$ cat src/rtl/seq_gen_pkg.sv
// Shared types and constants for the serial pattern transmitter.
// Latency: n/a (declarations only).
// Backpressure: n/a.
package seq_gen_pkg;

    // Transmitter FSM state encoding
    typedef enum logic [1:0] {
        S_IDLE  = 2'b00,
        S_SHIFT = 2'b01,
        S_GAP   = 2'b10
    } state_t;

    // Pattern sent when use_default is set
    localparam logic [3:0] DEFAULT_PATTERN = 4'b1010;

    // Width of a down-counter that must hold the value gap; at least one bit
    // so the counter exists even when back-to-back repetitions are configured.
    function automatic int gap_cnt_w(input int gap);
        return (gap < 1) ? 1 : $clog2(gap + 1);
    endfunction

endpackage

$ cat src/rtl/seq_gen_shreg.sv
// MSB-first parallel-load shift register with a bit-index counter.
// Latency: load/shift take effect on the next clock edge.
// Backpressure: none; the controller decides every cycle whether to load or shift.
module seq_gen_shreg
    import seq_gen_pkg::*;
#(
    parameter int W = 4
) (
    input  logic         clk,
    input  logic         reset_n,
    input  logic         load,
    input  logic         shift,
    input  logic [W-1:0] data,
    output logic         cur_bit,
    output logic         nxt_bit,
    output logic         cur_last,
    output logic         nxt_last
);

    localparam int IDX_W = $clog2(W);

    logic [W-1:0]     sr;
    logic [IDX_W-1:0] idx;

    // Load restarts the word at bit W-1; shift moves the next bit into the MSB
    always_ff @(posedge clk or negedge reset_n) begin
        if (!reset_n) begin
            sr  <= '0;
            idx <= '0;
        end else if (load) begin
            sr  <= data;
            idx <= IDX_W'(W - 1);
        end else if (shift) begin
            sr  <= {sr[W-2:0], 1'b0};
            idx <= idx - IDX_W'(1);
        end
    end

    // The controller registers its outputs, so it needs both the bit on the
    // line now and the one that a shift would bring up next.
    assign cur_bit  = sr[W-1];
    assign nxt_bit  = sr[W-2];
    assign cur_last = (idx == '0);
    assign nxt_last = (idx == IDX_W'(1));

endmodule

$ cat src/rtl/seq_gen_1010.sv
// Serial pattern transmitter: sends a W-bit pattern MSB-first, repeated, with optional idle gaps.
// Latency: first bit appears the cycle after an accepted start; done pulses the cycle after the final bit.
// Backpressure: none; start is only honoured in IDLE and abort cancels a run on the next edge.
module seq_gen_1010
    import seq_gen_pkg::*;
#(
    parameter int             W       = 4,
    parameter logic [W-1:0]   PATTERN = W'(DEFAULT_PATTERN),
    parameter int             CNT_W   = 8,
    parameter int             GAP     = 1
) (
    input  logic             clk,
    input  logic             reset_n,
    input  logic             start,
    input  logic             abort,
    input  logic             use_default,
    input  logic [W-1:0]     pattern_in,
    input  logic [CNT_W-1:0] repeat_n,
    output logic             ser_out,
    output logic             ser_valid,
    output logic             frame_last,
    output logic             busy,
    output logic             done
);

    localparam int GC_W = gap_cnt_w(GAP);

    state_t           state;
    logic [W-1:0]     pat_q;
    logic [CNT_W-1:0] rem;
    logic [GC_W-1:0]  gap_cnt;

    logic             accept;
    logic             more_reps;
    logic             sr_load;
    logic             sr_shift;
    logic [W-1:0]     sr_data;
    logic             sr_cur_bit;
    logic             sr_nxt_bit;
    logic             sr_cur_last;
    logic             sr_nxt_last;

    assign accept    = (state == S_IDLE) && start && !abort;
    assign more_reps = (rem > CNT_W'(1));

    // Shift-register control: load on accept and at each repetition boundary
    // (so the word is ready whether or not a gap follows), shift otherwise.
    always_comb begin
        sr_load  = 1'b0;
        sr_shift = 1'b0;
        sr_data  = pat_q;
        case (state)
            S_IDLE: begin
                if (accept) begin
                    sr_load = 1'b1;
                    sr_data = use_default ? PATTERN : pattern_in;
                end
            end
            S_SHIFT: begin
                if (!abort) begin
                    if (sr_cur_last) begin
                        sr_load = more_reps;
                    end else begin
                        sr_shift = 1'b1;
                    end
                end
            end
            default: begin
            end
        endcase
    end

    seq_gen_shreg #(
        .W (W)
    ) u_shreg (
        .clk      (clk),
        .reset_n  (reset_n),
        .load     (sr_load),
        .shift    (sr_shift),
        .data     (sr_data),
        .cur_bit  (sr_cur_bit),
        .nxt_bit  (sr_nxt_bit),
        .cur_last (sr_cur_last),
        .nxt_last (sr_nxt_last)
    );

    // FSM with repetition/gap counters; every output is set here for the coming cycle
    always_ff @(posedge clk or negedge reset_n) begin
        if (!reset_n) begin
            state      <= S_IDLE;
            pat_q      <= '0;
            rem        <= '0;
            gap_cnt    <= '0;
            ser_out    <= 1'b0;
            ser_valid  <= 1'b0;
            frame_last <= 1'b0;
            busy       <= 1'b0;
            done       <= 1'b0;
        end else begin
            done <= 1'b0;
            case (state)
                S_IDLE: begin
                    if (accept) begin
                        state      <= S_SHIFT;
                        pat_q      <= sr_data;
                        rem        <= (repeat_n == '0) ? CNT_W'(1) : repeat_n;
                        ser_out    <= sr_data[W-1];
                        ser_valid  <= 1'b1;
                        frame_last <= 1'b0;
                        busy       <= 1'b1;
                    end
                end
                S_SHIFT: begin
                    if (abort) begin
                        state      <= S_IDLE;
                        ser_out    <= 1'b0;
                        ser_valid  <= 1'b0;
                        frame_last <= 1'b0;
                        busy       <= 1'b0;
                    end else if (sr_cur_last) begin
                        if (more_reps) begin
                            rem        <= rem - CNT_W'(1);
                            frame_last <= 1'b0;
                            if (GAP > 0) begin
                                state     <= S_GAP;
                                gap_cnt   <= GC_W'(GAP);
                                ser_out   <= 1'b0;
                                ser_valid <= 1'b0;
                            end else begin
                                ser_out <= pat_q[W-1];
                            end
                        end else begin
                            state      <= S_IDLE;
                            ser_out    <= 1'b0;
                            ser_valid  <= 1'b0;
                            frame_last <= 1'b0;
                            busy       <= 1'b0;
                            done       <= 1'b1;
                        end
                    end else begin
                        ser_out    <= sr_nxt_bit;
                        frame_last <= sr_nxt_last;
                    end
                end
                S_GAP: begin
                    if (abort) begin
                        state      <= S_IDLE;
                        ser_out    <= 1'b0;
                        ser_valid  <= 1'b0;
                        frame_last <= 1'b0;
                        busy       <= 1'b0;
                    end else if (gap_cnt == GC_W'(1)) begin
                        // Word was reloaded on entry, so its MSB is already in place
                        state     <= S_SHIFT;
                        ser_out   <= sr_cur_bit;
                        ser_valid <= 1'b1;
                    end else begin
                        gap_cnt <= gap_cnt - GC_W'(1);
                    end
                end
                default: begin
                    state <= S_IDLE;
                end
            endcase
        end
    end

endmodule

$ cat config.mk
export PLATFORM = asap7
export DESIGN_NAME = seq_gen_1010
export DESIGN_NICKNAME = d
export VERILOG_FILES = /design/src/rtl/seq_gen_pkg.sv /design/src/rtl/seq_gen_shreg.sv /design/src/rtl/seq_gen_1010.sv
export SDC_FILE = /design/constraint.sdc
export NUM_CORES = 1
export LEC_CHECK = 0
export ABC_AREA = 1
export ABC_CLOCK_PERIOD_IN_PS = 470
export BUFFER_PORTS_ARGS = -buffer_cell BUFx2_ASAP7_75t_R
export CORE_UTILIZATION = 42
export CORNER = TC
export CTS_BUF_LIST = BUFx16f_ASAP7_75t_R
export DETAILED_ROUTE_END_ITERATION = 8
export GPL_TIMING_DRIVEN = 0
export SETUP_SLACK_MARGIN = 40.0
export SLEW_MARGIN = 20
export SYNTH_ARGS = -nofsm -noshare
export SYNTH_HDL_FRONTEND = slang
export SYNTH_SLANG_ARGS = --single-unit
$ cat constraint.sdc
# times in ps, capacitances in fF
create_clock -name clk -period 470 [get_ports clk]
set_input_delay 117.5 -clock clk [delete_from_list [all_inputs] [get_ports clk]]
set_output_delay 117.5 -clock clk [all_outputs]
set_load 1 [all_outputs]
$ cat asap7_excerpts/config.mk
# Excerpt of asap7/config.mk
# A value set with ?= is a default, which the design's own settings replace.
export DONT_USE_CELLS          = *x1p*_ASAP7* *xp*_ASAP7*
export DONT_USE_CELLS          += SDF* ICG*
export IO_PLACER_H             ?= M4
export IO_PLACER_V             ?= M5
export MIN_ROUTING_LAYER       ?= M2
export MIN_CLK_ROUTING_LAYER   ?= M4
export MAX_ROUTING_LAYER       ?= M7
$ cat asap7_excerpts/tech.lef
# Excerpt of asap7/lef/asap7_tech_1x_201209.lef
LAYER M2
  TYPE ROUTING ;
  DIRECTION HORIZONTAL ;
  WIDTH 0.018 ;
  PITCH 0.045 0.036 ;
END M2
LAYER M3
  TYPE ROUTING ;
  DIRECTION VERTICAL ;
  PITCH 0.036 ;
  WIDTH 0.018 ;
END M3
LAYER M4
  TYPE ROUTING ;
  DIRECTION HORIZONTAL ;
  PITCH 0.048 ;
  WIDTH 0.024 ;
END M4
LAYER M5
  TYPE ROUTING ;
  DIRECTION VERTICAL ;
  PITCH 0.048 ;
  WIDTH 0.024 ;
END M5
LAYER M6
  TYPE ROUTING ;
  DIRECTION HORIZONTAL ;
  PITCH 0.064 ;
  WIDTH 0.032 ;
END M6
LAYER M7
  TYPE ROUTING ;
  DIRECTION VERTICAL ;
  PITCH 0.064 ;
  WIDTH 0.032 ;
  TYPE ROUTING ;
  DIRECTION VERTICAL ;
END M7
# Excerpt of asap7/lef/asap7sc7p5t_28_R_1x_220121a.lef
SITE asap7sc7p5t
  CLASS CORE ;
  SIZE 0.054 BY 0.270 ;
END asap7sc7p5t
$ cat asap7_excerpts/setRC.tcl
# Excerpt of asap7/setRC.tcl
# Resistance in kohm and capacitance in fF, per um of wire. Final timing uses extracted values instead.
set_layer_rc -layer M2 -resistance 4.62311E-02 -capacitance 1.84542E-01
set_layer_rc -layer M3 -resistance 3.63251E-02 -capacitance 1.53955E-01
set_layer_rc -layer M4 -resistance 2.03083E-02 -capacitance 1.89434E-01
set_layer_rc -layer M5 -resistance 1.93005E-02 -capacitance 1.71593E-01
set_layer_rc -layer M6 -resistance 1.18619E-02 -capacitance 1.76146E-01
set_layer_rc -layer M7 -resistance 1.25311E-02 -capacitance 1.47030E-01
set_wire_rc -signal -resistance 3.23151E-02 -capacitance 1.73323E-01
set_wire_rc -clock -resistance 5.13971E-02 -capacitance 1.44549E-01
$ cat asap7_excerpts/cells.lib
/* Excerpt of the cell library that the flow read, with its values unchanged. It holds, for a
   selection of cell families, the type with the most total area after synthesis of the first run.
   Some cells of the worst setup path after synthesis of the first run are included. Delay tables
   are given for some arcs of that path. Where several tables fit an arc's edges, the slowest sets
   its delay; tables that set no delay on this path are left out. All files have the units and
   conditions of the first. Everything else is left out. */
/* asap7/lib/NLDM/asap7sc7p5t_AO_RVT_TT_nldm_211120.lib.gz */
library (asap7sc7p5t_AO_RVT_TT_nldm_211120) {
  delay_model : table_lookup;
  capacitive_load_unit (1,ff);
  leakage_power_unit : "1pW";
  time_unit : "1ps";
  voltage_unit : "1V";
  nom_temperature : 25;
  nom_voltage : 0.7;
  operating_conditions (PVT_0P7V_25C) {
    process : 1;
    temperature : 25;
    voltage : 0.7;
  }
  lu_table_template (delay_template_7x7_x1) {
    variable_1 : input_net_transition;
    variable_2 : total_output_net_capacitance;
  }
  cell (AO21x1_ASAP7_75t_R) {
    area : 0.08748;
    leakage_power () {
      value : 121.333;
    }
    pin (Y) {
      direction : output;
      function : "(A1 * A2) + (B)";
    }
    pin (A1) {
      direction : input;
      capacitance : 0.556025;
      rise_capacitance : 0.556025;
      fall_capacitance : 0.547479;
    }
    pin (A2) {
      direction : input;
      capacitance : 0.57002;
      rise_capacitance : 0.57002;
      fall_capacitance : 0.56961;
    }
    pin (B) {
      direction : input;
      capacitance : 0.570737;
      rise_capacitance : 0.56451;
      fall_capacitance : 0.570737;
    }
  }
  cell (AOI21x1_ASAP7_75t_R) {
    area : 0.11664;
    pin (Y) {
      direction : output;
      function : "(!A1 * !B) + (!A2 * !B)";
      timing () {
        related_pin : "B";
        timing_sense : negative_unate;
        timing_type : combinational;
        when : "(A1 * !A2)";
        cell_rise (delay_template_7x7_x1) {
          index_1 ("5, 10, 20, 40, 80, 160, 320");
          index_2 ("0.36, 0.72, 1.44, 2.88, 5.76, 11.52, 23.04");
          values ( \
            "8.80199, 10.2761, 13.1697, 18.8431, 30.0584, 52.3643, 96.8933", \
            "10.3047, 11.7541, 14.7002, 20.4118, 31.6265, 53.9589, 98.4339", \
            "13.0771, 14.8806, 17.9231, 23.5692, 34.8207, 57.2122, 101.641", \
            "16.8376, 19.17, 23.2923, 30.0869, 41.5055, 63.7484, 108.211", \
            "21.7051, 24.8988, 30.3837, 39.5375, 54.1464, 77.5279, 121.396", \
            "28.1571, 32.4026, 39.7459, 52.1511, 71.3536, 102.296, 149.052", \
            "36.7224, 42.3474, 52.0501, 68.4358, 94.4841, 135.466, 197.9" \
          );
        }
      }
    }
    pin (A1) {
      direction : input;
      capacitance : 1.11252;
      rise_capacitance : 1.09883;
      fall_capacitance : 1.11252;
    }
    pin (A2) {
      direction : input;
      capacitance : 0.963289;
      rise_capacitance : 0.963289;
      fall_capacitance : 0.962465;
    }
    pin (B) {
      direction : input;
      capacitance : 1.13437;
      rise_capacitance : 1.13437;
      fall_capacitance : 1.1324;
    }
  }
}
/* asap7/lib/NLDM/asap7sc7p5t_OA_RVT_TT_nldm_211120.lib.gz */
library (asap7sc7p5t_OA_RVT_TT_nldm_211120) {
  lu_table_template (delay_template_7x7_x1) {
    variable_1 : input_net_transition;
    variable_2 : total_output_net_capacitance;
  }
  cell (OAI21x1_ASAP7_75t_R) {
    area : 0.11664;
    leakage_power () {
      value : 140.085;
    }
    pin (Y) {
      direction : output;
      function : "(!A1 * !A2) + (!B)";
      timing () {
        related_pin : "B";
        timing_sense : negative_unate;
        timing_type : combinational;
        when : "(!A1 * A2)";
        cell_rise (delay_template_7x7_x1) {
          index_1 ("5, 10, 20, 40, 80, 160, 320");
          index_2 ("0.72, 1.44, 2.88, 5.76, 11.52, 23.04, 46.08");
          values ( \
            "5.88369, 7.38164, 10.3578, 16.1743, 27.6714, 50.6539, 96.2304", \
            "7.60253, 9.22537, 12.1412, 17.976, 29.5605, 52.441, 97.9558", \
            "10.0604, 12.2765, 15.8883, 21.7398, 33.3176, 56.1454, 101.611", \
            "13.3827, 16.5399, 21.5145, 29.0774, 40.9278, 63.4128, 109.339", \
            "17.9001, 22.2885, 29.1687, 39.7426, 55.1024, 79.0053, 123.973", \
            "23.9921, 30.0369, 39.4875, 54.3169, 75.889, 107.361, 154.853", \
            "32.6278, 40.5544, 53.4187, 73.6242, 103.975, 147.918, 211.22" \
          );
        }
      }
    }
    pin (A1) {
      direction : input;
      capacitance : 1.1124;
      rise_capacitance : 1.1124;
      fall_capacitance : 1.09705;
    }
    pin (A2) {
      direction : input;
      capacitance : 0.952497;
      rise_capacitance : 0.952497;
      fall_capacitance : 0.952422;
    }
    pin (B) {
      direction : input;
      capacitance : 1.25069;
      rise_capacitance : 1.24855;
      fall_capacitance : 1.25069;
    }
  }
}
/* asap7/lib/NLDM/asap7sc7p5t_SEQ_RVT_TT_nldm_220123.lib */
library (asap7sc7p5t_SEQ_RVT_TT_nldm_220123) {
  cell (DFFASRHQNx1_ASAP7_75t_R) {
    area : 0.37908;
    leakage_power () {
      value : 288.555;
    }
    pin (QN) {
      direction : output;
      function : "IQN";
    }
    pin (CLK) {
      direction : input;
      capacitance : 0.462899;
      rise_capacitance : 0.462899;
      fall_capacitance : 0.461096;
    }
    pin (D) {
      direction : input;
      capacitance : 0.561679;
      rise_capacitance : 0.561679;
      fall_capacitance : 0.558755;
    }
    pin (RESETN) {
      direction : input;
      capacitance : 0.73979;
      rise_capacitance : 0.73979;
      fall_capacitance : 0.737324;
    }
    pin (SETN) {
      direction : input;
      capacitance : 1.07945;
      rise_capacitance : 1.07724;
      fall_capacitance : 1.07945;
    }
    ff (IQN,IQNN) {
      clear : "!SETN";
      clocked_on : "CLK";
      next_state : "!D";
      preset : "!RESETN";
    }
  }
}
/* asap7/lib/NLDM/asap7sc7p5t_SIMPLE_RVT_TT_nldm_211120.lib.gz */
library (asap7sc7p5t_SIMPLE_RVT_TT_nldm_211120) {
  cell (NAND2x1_ASAP7_75t_R) {
    area : 0.08748;
    leakage_power () {
      value : 91.2355;
    }
    pin (Y) {
      direction : output;
      function : "(!A) + (!B)";
    }
    pin (A) {
      direction : input;
      capacitance : 0.990183;
      rise_capacitance : 0.990183;
      fall_capacitance : 0.953971;
    }
    pin (B) {
      direction : input;
      capacitance : 0.990331;
      rise_capacitance : 0.988843;
      fall_capacitance : 0.990331;
    }
  }
}
Yosys cells after proc, flatten, opt, wreduce, memory -nomap -nowiden
Cells that the tools add are included.

Input bits: 17. Word-level logic and storage cells: 103. Register bits after elaboration: 26.

Eq/ne operators: 12. $lt $le $gt $ge: 1. Muxes and demuxes: 58. $add $sub $neg: 3. Reductions and logical operators: 18.

Operator list (count): 2-to-1 mux 8 bit (5); 2-to-1 mux 1 bit (32); 2-to-1 mux 4 bit (5); 2-to-1 mux 2 bit (8); one-hot mux 8 bit (2 select lines) (1); AND reduction 5 bit (3); inequality test 2 bit (second input constant) (6); one-hot mux 1 bit (3 select lines) (4); inequality test 3 bit (second input constant) (3); AND reduction 3 bit (3); > comparator 8 x 1 -> 1 bit (second input constant) (1); logical NOT 8 bit (1); subtractor 8 x 1 -> 8 bit (second input constant) (1); one-hot mux 2 bit (3 select lines) (1); nonzero test 2 bit (3); equality test 2 x 1 -> 1 bit (second input constant) (2); logical NOT 2 bit (2); one-hot mux 1 bit (2 select lines) (2); AND reduction 4 bit (1); nonzero test 3 bit (1); equality test 2 bit (second input constant) (1); logical AND 1 bit (2); AND reduction 2 bit (1); subtractor 2 x 1 -> 2 bit (second input constant) (1); 2 further kinds (2).

Depth between registers and ports, before layout
Gate-level depths: netlist of the first run.

Depth in word-level cells: 7. Gate-level depth with buffers: 8. Gate-level depth less buffers: 8.

Hierarchy
A second synthesis of the first run with hierarchy kept.

Cells, all modules: 204. Area, all modules: 26.973 um^2.

Modules (own cells, without submodules): seq_gen_1010 (area an instance 21.185 um^2, instances 1, cells an instance 163, seq. area each 7.582 um^2); seq_gen_shreg (area an instance 5.788 um^2, instances 1, cells an instance 41, seq. area each 2.274 um^2).

Worst setup path after synthesis of the first run
No wires, ideal clock.

Path kind: input -> register. Start: input abort. End: register rem[6]. Stages on the path: 8. Required time: 446.0 ps. Data arrival time: 275.0 ps. Setup slack: 171.1 ps. Setup time: 24.0 ps. Path buffers: 1. Cell sequence: INVx2 -> NAND2x2 -> NOR2x2 -> AOI21x1 -> NOR2x2 -> BUFx6f -> AO21x1 -> OAI21x1.

Longest elaborated chain between the ends: 4. Elaborated cells between the ends (all ways): 5. Those cells by class: eq/ne: 2; reduce/logical: 3.

Ends and longest elaborated chain: start: declaration (RTL line seq_gen_1010.sv:15) `input logic abort,`; logical NOT 1 bit; logical AND 1 bit (RTL line seq_gen_1010.sv:43) `assign accept = (state == S_IDLE) && start && !abort;`; inequality test 2 bit (no source line); AND reduction 5 bit (no source line) (*); end signal: assignment (RTL line seq_gen_1010.sv:106) `rem <= (repeat_n == '0) ? CNT_W'(1) : repeat_n;`; end signal: assignment (RTL line seq_gen_1010.sv:122) `rem <= rem - CNT_W'(1);`; end: declaration (RTL line seq_gen_1010.sv:30) `logic [CNT_W-1:0] rem;`.

Every way passes the cells marked *; elsewhere a longest branch is shown, timed or not. A chain may end at the register's enable or synchronous reset.

Worst setup path after layout of the first run
Ends and elaborated chain as after synthesis.

Use of the excerpt's cells after synthesis of the first run
Cells by type: DFFASRHQNx1 (count 26, total area 9.856 um^2); OAI21x1 (count 22, total area 2.566 um^2); NAND2x1 (count 25, total area 2.187 um^2); AO21x1 (count 17, total area 1.487 um^2); AOI21x1 (count 4, total area 0.467 um^2); other types (24) (count 81, total area 7.625 um^2); total (count 175, total area 24.188 um^2).

Cell delays on the worst setup path before layout of the first run
No wires, ideal clock.

Path kind: input -> register. Arrival at the input port: 117.5 ps.

Arc by arc: INVx2 (timing arc A to Y, transitions rise to fall, input transition 0.0 ps, output load 3.25 fF, arc delay 7.0 ps); NAND2x2 (timing arc B to Y, transitions fall to rise, input transition 11.4 ps, output load 3.99 fF, arc delay 16.1 ps); NOR2x2 (timing arc B to Y, transitions rise to fall, input transition 24.1 ps, output load 5.85 fF, arc delay 21.5 ps); AOI21x1 (timing arc B to Y, transitions fall to rise, input transition 29.9 ps, output load 2.98 fF, arc delay 27.2 ps); NOR2x2 (timing arc A to Y, transitions rise to fall, input transition 35.9 ps, output load 4.33 fF, arc delay 23.7 ps); BUFx6f (timing arc A to Y, transitions fall to fall, input transition 25.5 ps, output load 10.43 fF, arc delay 28.3 ps); AO21x1 (timing arc A1 to Y, transitions fall to fall, input transition 16.8 ps, output load 1.25 fF, arc delay 25.6 ps); OAI21x1 (timing arc B to Y, transitions fall to rise, input transition 13.8 ps, output load 0.56 fF, arc delay 8.1 ps).

Data arrival time: 275.0 ps. Required time: 446.0 ps. Setup slack: 171.1 ps.

==> results by group, run 1 <==
Clock tree
  – Clock root buffer: BUFx16f
  – Cts hold-fix bufs: 0
  – CTS tree: built
  – Clock Latency Late Sink: 37 ps
  – PostCTS Resize Cnt: 0
  – Total CTS buffers: 3
  – Sink Count: 26
  – Clock-pin slew on the worst setup and hold paths: 12 ps
  – H-tree levels: 1
  – Setup bufs post-CTS: 0
  – Longest Clk Path Bufs: 2

Job
  – Max_cap viols: 0

Final layout
  – Filler cells: 318
  – N_diodes: 0
  – Register Area: 9.856 um^2
  – Nets: 243
  – Non-Filler Instances: 279
  – Layout area overhead: 21.58%
  – Final Cell Area: 29.41 um^2
  – Multi-input gate area: 12.87 um^2
  – Final Util: between 50% and 60%
  – Share of cells above drive strength 1: 24.00%

Pwr
  – Maximum VDD drop: between 2 and 3 mV
  – PD cells: about 14000 nW/um^2
  – LEAKAGE: about 19 nW

STA
  – Fin. Hold Viols: 0
  – Final Max Slew Viols: 0
  – Worst-margin pin slew: approximately 110 ps
  – Fin crit period: 313.7 ps
  – Sum Neg Setup Slack: 0 ps
  – RSZ-0062 raised after global routing: false
  – Slew margin rel.: 64.41%
  – Crit share post-route: around two thirds
  – Max Freq: 3188 MHz
  – Clk_skew: a little under 2 ps
  – Final setup vio count: 0

Worst setup path
  – Slowest CP cell: BUFx6f
  – Req. time, crit path: 488 ps
  – Critical path cell sequence: BUFx2 > INVx2 > NAND2x2 > NOR2x2 > AOI21x1 > NOR2x2 > BUFx6f > AO21x1 > OAI21x1
  – R2r startpoint: state[0]$_DFFE_PN0P_
  – Slowest stage delay, CP: 30 ps
  – Critical Path Most Common Cell: NOR2x2
  – CP top delay family: buffers and inverters
  – Crit-path max FO: 10
  – Crit path buf inv count: 3
  – Register-to-Register Path Depth: 8
  – Worst EP arrival: 332 ps
  – Critical Path Source Type: input port
  – Worst setup path class: input port to flip-flop
  – Crit end category: flip-flop
  – FF-to-FF setup slack: around 170 ps
  – R2R Path End: rem[6]$_DFFE_PN0P_

Global routing
  – Largest net degree at the start of global routing: 27
  – Vias in the first global route: 1542
  – GRT Util Overall: about 6.0%
  – First-pass GRT wire length: roughly 690 um
  – Total grt overflow: 0

Die
  – Num rows: 27
  – Chip Width: roughly 9.6 um
  – Die H: about 9.6 um
  – Core area: 55.11 um^2
  – Die ar.: 91.93 um^2
  – Initial core utilization: 43.89%
  – IO Count: 22

Routing
  – Routed vias: between 1500 and 2000
  – Initial DRT Pass Iterations: 2
  – Wirelength per Cell: about 1.5 um
  – DR vias/cell: 5.932
  – Iter 0 DRT Violations: 17
  – Post-DRT Antenna Nets: 0
  – Drt total wl: 416 um
  – # DRC: 0

Yosys
  – Syn Area/Cell: approximately 0.14 um^2
  – Yosys reg bits: 26
  – Ys async rst share: 100.0%
  – Unique cell type count in the Yosys netlist: 29
  – Top cells by count, synth: 26 x DFFASRHQNx1, 25 x NAND2x1, 22 x OAI21x1, 20 x INVx1, 17 x AO21x1
  – Top-count cell post-synth: DFFASRHQNx1
  – Ranking of synthesized cells by area: DFFASRHQNx1 41%, OAI21x1 11%, NAND2x1 9.0%
  – Warnings from Yosys: 1
  – Mapped Cells: 175
  – Post-synth top area share: 40.75%
  – Seq/Total Area, Yosys: 40.75%
  – Dominant synthesized flop cell: DFFASRHQNx1
  – Post-Syn Area: approximately 24 um^2
  – Largest area contributor in the netlist: DFFASRHQNx1

Place
  – Gpl congestion: 0.5276
  – HPWL Detailed: 331.7 um
  – Placed Area: approximately 28 um^2
  – Post-Place Cells: 275
  – I/O Buffers: 21

Hold path
  – Hold crit path type: flip-flop to flip-flop
  – Worst hold path depth: 1
  – WHS Endpoint: pat_q[1]$_DFFE_PN0P_
  – Worst Min Path Start: pat_q[1]$_DFFE_PN0P_

Run status
  – Status: finished clean
-- per-stage QoR --
step	setup slack (ps)	hold slack, ps	power (W)
6_report	156.3	56.19	0.0004042
5_1_grt	148.5	57.87	0.0004198
4_1_cts	157.3	56.46	0.0004061
3_5_place_dp	113.9	56.68	0.0003366
3_3_place_gp	114.7	56.30	0.0003343
2_1_floorplan	171.1	54.52	0.0003090
-- worst reg2reg max path, stage by stage, from the launching register on --
cell	delay [ps]
DFFASRHQNx1	74
INVx2	25
NAND2x2	33
NOR2x2	28
AOI21x1	27
NOR2x2	26
BUFx6f	31
AO21x1	28
OAI21x1	9
-- flip-flops by register name, summed over array words and instances (netlist names) --
signal	count
rem	8
pat_q	4
u_shreg.sr	4
state	2
u_shreg.idx	2
busy	1
done	1
frame_last	1
gap_cnt	1
ser_out	1
ser_valid	1
-- layer usage --
layer | up-vias | track usage (%) | wire length, um
M1 | 641 | - | -
M2 | 937 | 14.30 | 179
M3 | 60 | 11.02 | 194
M4 | 17 | 1.962 | 24
M5 | 0 | 2.192 | 17
M6 | 0 | 0 | 0
M7 | - | 0 | 0
-- area by class of cell --
| cell class | instances | share of cell area (%) |
|---|---|---|
| plain buffers | 3 | 1.239 |
| clock buffers | 3 | 3.272 |
| clock inverters | 1 | 0.1983 |
| inverters | 23 | 3.570 |
| multi-input cells | 122 | 43.78 |
| flip-flops and latches | 26 | 33.52 |
| well taps | 54 | 5.354 |
| tie cells | 26 | 3.867 |
| repair buffers | 21 | 5.206 |
-- cells in the final DEF (no fill, tap or decap), drive strengths merged, types with 2 or more instances in the layout --
cell type   n
AND2        7
AND3        2
AO21       17
AOI21       4
AOI22       2
BUF        27
DFFASRHQN  26
INV        24
NAND2      30
NAND3       4
NOR2       19
OAI21      22
OR2         2
OR3         3
OR4         2
TIEHI      26
-- where the power goes --
part	internal, W	leakage, nW	switching, W	total, W
combinational	0.0000831	12.9	0.000124	0.000207
sequential	0.000103	4.42	0.0000253	0.000128
clock	0.0000449	1.59	0.0000239	0.0000688
total	0.000231	18.9	0.000173	0.000404
-- logic make-up after synthesis --
kind of cell,count (synthesis),share of synthesized area (%)
AND/OR/NAND/NOR,70,29.17
AO/OA/AOI/OAI,50,22.72
flip-flops,26,40.75
buffers and inverters,26,5.847
XOR/XNOR,2,1.326
other,1,0.1808
-- how the worst max path moves through the flow --
stage | startpoint | end | slack [ps] | cells past startpoint
2_1_floorplan | abort | rem[6]$_DFFE_PN0P_ | 171 | 8
3_3_place_gp | abort | rem[6]$_DFFE_PN0P_ | 115 | 9
3_5_place_dp | abort | rem[6]$_DFFE_PN0P_ | 114 | 9
4_1_cts | abort | rem[6]$_DFFE_PN0P_ | 157 | 9
5_1_grt | abort | rem[6]$_DFFE_PN0P_ | 148 | 9
6_report | abort | rem[6]$_DFFE_PN0P_ | 156 | 9
Power figures use the tool's default switching activity.
==> run 2, diff against run 1 <==
- ABC_AREA: 1 -> 0
- ABC_CLOCK_PERIOD_IN_PS: 470 -> 280
- clock period: 470 -> 280 ps (I/O delays scaled with it)
==> run 2 against run 1 <==
Sequential share of layout area fell by 0.17 points. Total power rose by 28%. Die area fell by 5.3%. First-iteration DRC count rose by 59%. Clock power rose by 73%. Largest cell class unchanged. Largest power group unchanged. Highest routed layer unchanged.
==> results by group, run 2 <==
Run status
  – Status: finished clean

Worst setup path
  – Req. time, crit path: 299 ps
  – R2r startpoint: rem[5]$_DFFE_PN0P_
  – Critical Path Source Type: flip-flop
  – Crit end category: flip-flop
  – R2R Path End: rem[3]$_DFFE_PN0P_
  – Critical path endpoint: rem[3]$_DFFE_PN0P_
  – Worst EP arrival: 284 ps
  – FF-to-FF setup slack: 15 ps
  – Crit-path max FO: 5
  – Worst setup path class: flip-flop to flip-flop
  – Setup crit start: rem[5]$_DFFE_PN0P_
  – Register-to-Register Path Depth: 6

Routing
  – Initial DRT Pass Iterations: 3
  – # DRC: 0
  – Iter 0 DRT Violations: 27
  – Routed vias: 1782
  – DR vias/cell: 6.297
  – Wirelength per Cell: 1.657 um
  – Wire length on M2: 184 um
  – Drt total wl: around 470 um
  – M3 routed WL: 226 um
  – Post-DRT Antenna Nets: 0
  – M4 wire length: 35 um

STA
  – Final setup vio count: 0
  – Worst-margin pin slew: 112.3 ps
  – RSZ-0062 raised after global routing: true
  – Slew margin rel.: 64.91%
  – Fin crit period: 264.9 ps
  – Slack of the critical path: 15.09 ps
  – Fin. Hold Viols: 0
  – Clk_skew: 2.317 ps
  – Crit share post-route: 94.61%
  – Final Max Slew Viols: 0
  – Sum Neg Setup Slack: 0 ps
  – Max Freq: 3775 MHz

Yosys
  – Post-Syn Area: 22.56 um^2
  – Largest area contributor in the netlist: DFFASRHQNx1
  – Largest family of logic cells by synthesized area: compound AO/OA/AOI/OAI gates
  – Warnings from Yosys: 1
  – XOR/XNOR Fraction of Synth Area: 0%
  – Top cells by count, synth: 28 x INVx1, 26 x DFFASRHQNx1, 16 x AO21x1, 11 x NAND2x1, 9 x AND3x1
  – Syn Area/Cell: 0.1375 um^2
  – Ranking of synthesized cells by area: DFFASRHQNx1 44%, AO21x1 6.2%, INVx1 5.4%
  – Ys async rst share: 100.0%
  – Seq/Total Area, Yosys: 43.70%
  – Post-synthesis adder-cell area fraction: 0%
  – Top-count cell post-synth: INVx1
  – Mapped Cells: 164
  – Simple-gate portion of the synthesized area: 21.14%
  – Dominant synthesized flop cell: DFFASRHQNx1
  – Post-synth top area share: roughly 44%
  – Yosys reg bits: 26
  – Unique cell type count in the Yosys netlist: 31
  – Compound-gate portion of the synthesized area: 27.08%

Die
  – Die ar.: 87.01 um^2
  – Die H: 9.328 um
  – Core area: 51.18 um^2
  – Num rows: 26
  – Chip Width: 9.328 um
  – IO Count: 22
  – Initial core utilization: 44.07%

Pwr
  – P_int: 0.0003415 W
  – Switching fraction of total power: 33.74%
  – Sequential power share: roughly 37%
  – PD cells: 17440 nW/um^2
  – Comb pwr share: 39.8%
  – Clock power share: 23.1%
  – Pwr Total: approximately 0.0005 W
  – Maximum VDD drop: 5.776 mV
  – LEAKAGE: between 20 and 25 nW
  – Psw: roughly 0.00017 W

Global routing
  – Total grt overflow: 0
  – Largest net degree at the start of global routing: 27
  – First-pass GRT wire length: 779 um
  – Vias in the first global route: 1682
  – GRT Util Overall: under 10%

Clock tree
  – Clock-pin slew on the worst setup and hold paths: about 12 ps
  – H-tree levels: 1
  – Clock root buffer: BUFx16f
  – Sink Count: 26
  – CTS tree: built
  – Clock Latency Late Sink: 38 ps
  – Longest Clk Path Bufs: 2
  – Total CTS buffers: 3

Final layout
  – Share of cells above drive strength 1: 33.77%
  – Filler cells: approximately 280
  – Top reg by flops: rem
  – Layout area overhead: 31.03%
  – Final Cell Area: 29.55 um^2
  – Nets: ~250
  – Most frequent cells in the layout: 26 x INVx1, 26 x DFFASRHQNx1, 26 x TIEHIx1
  – Flip-flop count of the largest register after layout: 8
  – N_diodes: 0
  – Largest registers: rem: 8 flops, pat_q: 4 flops, u_shreg.sr: 4 flops
  – Final Util: 57.75%

Place
  – I/O Buffers: 20
  – Placed Area: 26.62 um^2
  – HPWL Detailed: 338.1 um
  – Post-Place Setup Slack: -15.10 ps
  – Gpl congestion: roughly 0.53

Job
  – Max_cap viols: 0

Hold path
  – Hold crit path type: input port to asynchronous set/reset pin
-- run 2: per-stage QoR --
step,std cells,hold WS [ps]
finish,283,48.98
global route,283,51.94
CTS,277,51.79
detailed placement,261,54.81
global placement,261,53.58
floorplan,189,48.84
-- run 2: cell type report --
class	count	area [um^2]	area share, %
multi-input combinational	103	10.88	36.80
sequential	26	9.856	33.35
tie	26	1.137	3.848
buffer	6	0.6269	2.121
clock buffer	3	0.9623	3.256
clock inverter	1	0.07290	0.2467
inverter	28	1.254	4.243
tap	52	1.516	5.131
timing repair buffer	38	3.251	11.00
-- run 2: cell families after synthesis --
group	after synthesis
buffers and inverters	34
AND/OR/NAND/NOR	50
flip-flops	26
AO/OA/AOI/OAI	53
other	1
-- run 2: how the worst min path moves through the flow --
stage / end / slack, ps / from
finish: pat_q[3]$_DFFE_PN0P_ / 49 / reset_n
global route: ser_out$_DFFE_PN0P_ / 52 / reset_n
CTS: pat_q[3]$_DFFE_PN0P_ / 52 / reset_n
detailed placement: pat_q[2]$_DFFE_PN0P_ / 55 / pat_q[2]$_DFFE_PN0P_
global placement: pat_q[2]$_DFFE_PN0P_ / 54 / pat_q[2]$_DFFE_PN0P_
floorplan: busy$_DFFE_PN0P_ / 49 / reset_n
-- run 2: repair_timing --
action / 4_1_cts / 5_1_grt
endpoints found under the setup margin: 15 / 15
gates cloned: 1 / 0
pin swaps: 7 / 7
hold buffers: 0 / 0
resized for setup: 5 / 3
setup buffers: 11 / 6
-- run 2: critical path, stage by stage, from the launching register on --
cell and delay [ps]:
DFFASRHQNx1 60, AND4x1 39, AND4x2 43, AOI211x1 38, BUFx6f 33, OA21x2 19
OAI22x1 14
-- run 2: per-layer routing --
| metal | part of all wire (%) | global-route usage [%] |
|---|---|---|
| M5 | 4.7 | 2.692 |
| M7 | 0 | 0 |
| M4 | 7.5 | 1.547 |
| M3 | 48 | 13.43 |
| M2 | 39 | 15.67 |
| M6 | 0 | 0 |
-- run 2: power groups by stage --
stage                     Clock [W]  Sequential, W  Combinational, W
after floorplan                   0       0.000197          0.000137
after global placement            0       0.000202          0.000161
after detailed placement          0       0.000203          0.000163
after CTS                  0.000119       0.000191          0.000198
after global routing       0.000122       0.000194          0.000216
final                      0.000119       0.000191          0.000205
==> run 3, diff against run 2 <==
- ABC_CLOCK_PERIOD_IN_PS: 280 -> 340
- CELL_PAD_IN_SITES_DETAIL_PLACEMENT: default -> 1
- CELL_PAD_IN_SITES_GLOBAL_PLACEMENT: default -> 1
- CORE_UTILIZATION: 42 -> 45
- PLACE_DENSITY_LB_ADDON: default -> 0.1
- clock period: 280 -> 340 ps (I/O delays scaled with it)
==> run 3 against run 2 <==
Clock power is 20% lower. Critical path depth stayed put. Routed wire length is 2.3% higher. Maximum frequency is 10% lower. Worst setup slack better by 30 ps. Count of clock-buffer cells in the layout stayed put. Core utilization is 0.84 points higher. Clock skew is 0.36 ps lower. Worst hold slack better by 4.6 ps. Die area is 5.3% lower. Largest power group is now sequential cells.
==> results by group, run 3 (synthesis gave the netlist of run 2 again) <==
Clock tree
  – CTS tree: built
  – Clock root buffer: BUFx16f
  – Clock-pin slew on the worst setup and hold paths: 12 ps
  – PostCTS Resize Cnt: 0
  – Sink Count: 26
  – H-tree levels: 1
  – Longest Clk Path Bufs: 2
  – Total CTS buffers: 3
  – Cts hold-fix bufs: 0
  – Clock Latency Late Sink: 37 ps

Final layout
  – Largest registers: rem: 8 flops, pat_q: 4 flops, u_shreg.sr: 4 flops
  – Layout area overhead: 23.08%
  – Most frequent cells in the layout: 28 x INVx1, 26 x DFFASRHQNx1, 26 x TIEHIx1
  – N_diodes: 0
  – Final Util: 58.58%
  – Most common cell after layout, fill and taps aside: INVx1
  – Final Cell Area: 27.76 um^2
  – Share of cells above drive strength 1: roughly 28%
  – Flip-flop count of the largest register after layout: 8
  – Nets: 233
  – Filler cells: 362
  – Top reg by flops: rem

Pwr
  – Clock power share: 23.6%
  – PD cells: 14420 nW/um^2
  – Comb pwr share: 35.3%
  – P_int: approximately 0.00026 W
  – Maximum VDD drop: 3.356 mV
  – LEAKAGE: 18.80 nW
  – Sequential power share: 41.0%
  – Psw: 0.0001372 W
  – Switching fraction of total power: around a third

Die
  – Die ar.: between 80 and 90 um^2
  – IO Count: 22
  – Core area: 47.39 um^2
  – Initial core utilization: 47.60%
  – Die H: a little over 9 um
  – Chip Width: 9.079 um
  – Num rows: 25

STA
  – Fin. Hold Viols: 0
  – Sum Neg Setup Slack: 0 ps
  – Slack of the critical path: 45.40 ps
  – Max Freq: 3394 MHz
  – Fin crit period: 294.6 ps
  – Crit share post-route: 86.65%
  – Final Max Slew Viols: 0
  – Worst-margin pin slew: 112.0 ps
  – RSZ-0062 raised after global routing: false
  – Slew margin rel.: around 65%
  – Final setup vio count: 0
  – Worst Hold Slack: between 50 and 60 ps
  – Clk_skew: 1.961 ps

Hold path
  – Worst hold path depth: 1
  – Hold crit path type: flip-flop to flip-flop
  – WHS Endpoint: pat_q[2]$_DFFE_PN0P_
  – Worst Min Path Start: pat_q[2]$_DFFE_PN0P_

Global routing
  – Vias in the first global route: roughly 1700
  – Largest net degree at the start of global routing: 27
  – First-pass GRT wire length: 782 um
  – GRT Util Overall: 7.684%
  – Total grt overflow: 0

Routing
  – Post-DRT Antenna Nets: 0
  – Iter 0 DRT Violations: 27
  – Initial DRT Pass Iterations: 3
  – # DRC: 0
  – Drt total wl: around 480 um
  – DR vias/cell: 6.491
  – Routed vias: 1720
  – Wirelength per Cell: 1.811 um

Place
  – Gpl congestion: ~0.55
  – HPWL Detailed: about 370 um
  – Placed Area: 26.56 um^2
  – I/O Buffers: 20
  – Post-Place Setup Slack: between 30 and 40 ps

Worst setup path
  – Crit-path max FO: 10
  – Register-to-Register Path Depth: 6
  – FF-to-FF setup slack: approximately 45 ps
  – Critical Path Source Type: flip-flop
  – Worst setup path class: flip-flop to flip-flop
  – Worst EP arrival: 313 ps
  – R2R Path End: rem[3]$_DFFE_PN0P_
  – Req. time, crit path: around 360 ps
  – R2r startpoint: rem[4]$_DFFE_PN0P_
  – Crit end category: flip-flop

Run status
  – Status: finished clean

Job
  – Max_cap viols: 0
## run 3: worst max-delay path by stage
stage | to | depth (start not counted) | start | slack (ps)
after floorplan | ser_valid$_DFFE_PN0P_ | 6 | abort | 55
after global placement | u_shreg.sr[1]$_DFFE_PN0P_ | 6 | abort | 37
after detailed placement | rem[3]$_DFFE_PN0P_ | 6 | rem[3]$_DFFE_PN0P_ | 34
after CTS | u_shreg.sr[1]$_DFFE_PN0P_ | 5 | rem[4]$_DFFE_PN0P_ | 45
after global routing | rem[3]$_DFFE_PN0P_ | 6 | rem[4]$_DFFE_PN0P_ | 41
final | rem[3]$_DFFE_PN0P_ | 6 | rem[4]$_DFFE_PN0P_ | 45
## run 3: timing repair
| item | 4_1_cts | 5_1_grt |
|---|---|---|
| endpoints found under the hold margin | 0 | 0 |
| pin swaps | 1 | 2 |
| setup buffers | 2 | 0 |
| endpoints found under the setup margin | 4 | 4 |
## run 3: power by group through the flow
stage          logic, W  clock network [W]  registers (W)
4_1_cts        0.000142          0.0000953       0.000164
3_5_place_dp   0.000136                  0       0.000168
2_1_floorplan  0.000112                  0       0.000162
6_report       0.000141          0.0000947       0.000164
5_1_grt        0.000148          0.0000984       0.000167
3_3_place_gp   0.000133                  0       0.000165
## run 3: metrics by stage
| stage | power (W) | cells |
|---|---|---|
| global route | 0.0004134 | 265 |
| floorplan | 0.0002743 | 189 |
| CTS | 0.0004011 | 265 |
| global placement | 0.0002982 | 259 |
| detailed placement | 0.0003035 | 259 |
| finish | 0.0004003 | 265 |
## run 3: layout make-up
| cell class | count | area [um^2] | share of cell area [%] |
|---|---|---|---|
| plain buffers | 6 | 0.5540 | 1.996 |
| clock buffers | 3 | 0.9623 | 3.466 |
| clock inverters | 1 | 0.05832 | 0.2101 |
| inverters | 28 | 1.225 | 4.412 |
| multi-input cells | 103 | 10.88 | 39.18 |
| flip-flops and latches | 26 | 9.856 | 35.50 |
| well taps | 50 | 1.458 | 5.252 |
| tie cells | 26 | 1.137 | 4.097 |
| repair buffers | 22 | 1.633 | 5.882 |
## run 3: worst max-delay path: stages (launching register included)
cell and delay [ps]:
DFFASRHQNx1 69, AND4x1 46, AND4x2 52, AOI211x1 36, BUFx6f 34, OA21x2 21
OAI22x1 14
## run 3: routing by layer
| layer | vias up | wire length [um] | global-route usage, % |
|---|---|---|---|
| M7 | - | 0 | 0 |
| M6 | 0 | 0 | 0 |
| M5 | 0 | 18 | 2.435 |
| M4 | 19 | 31 | 1.603 |
| M3 | 75 | 240 | 16.00 |
| M2 | 976 | 190 | 17.19 |
| M1 | 650 | - | - |
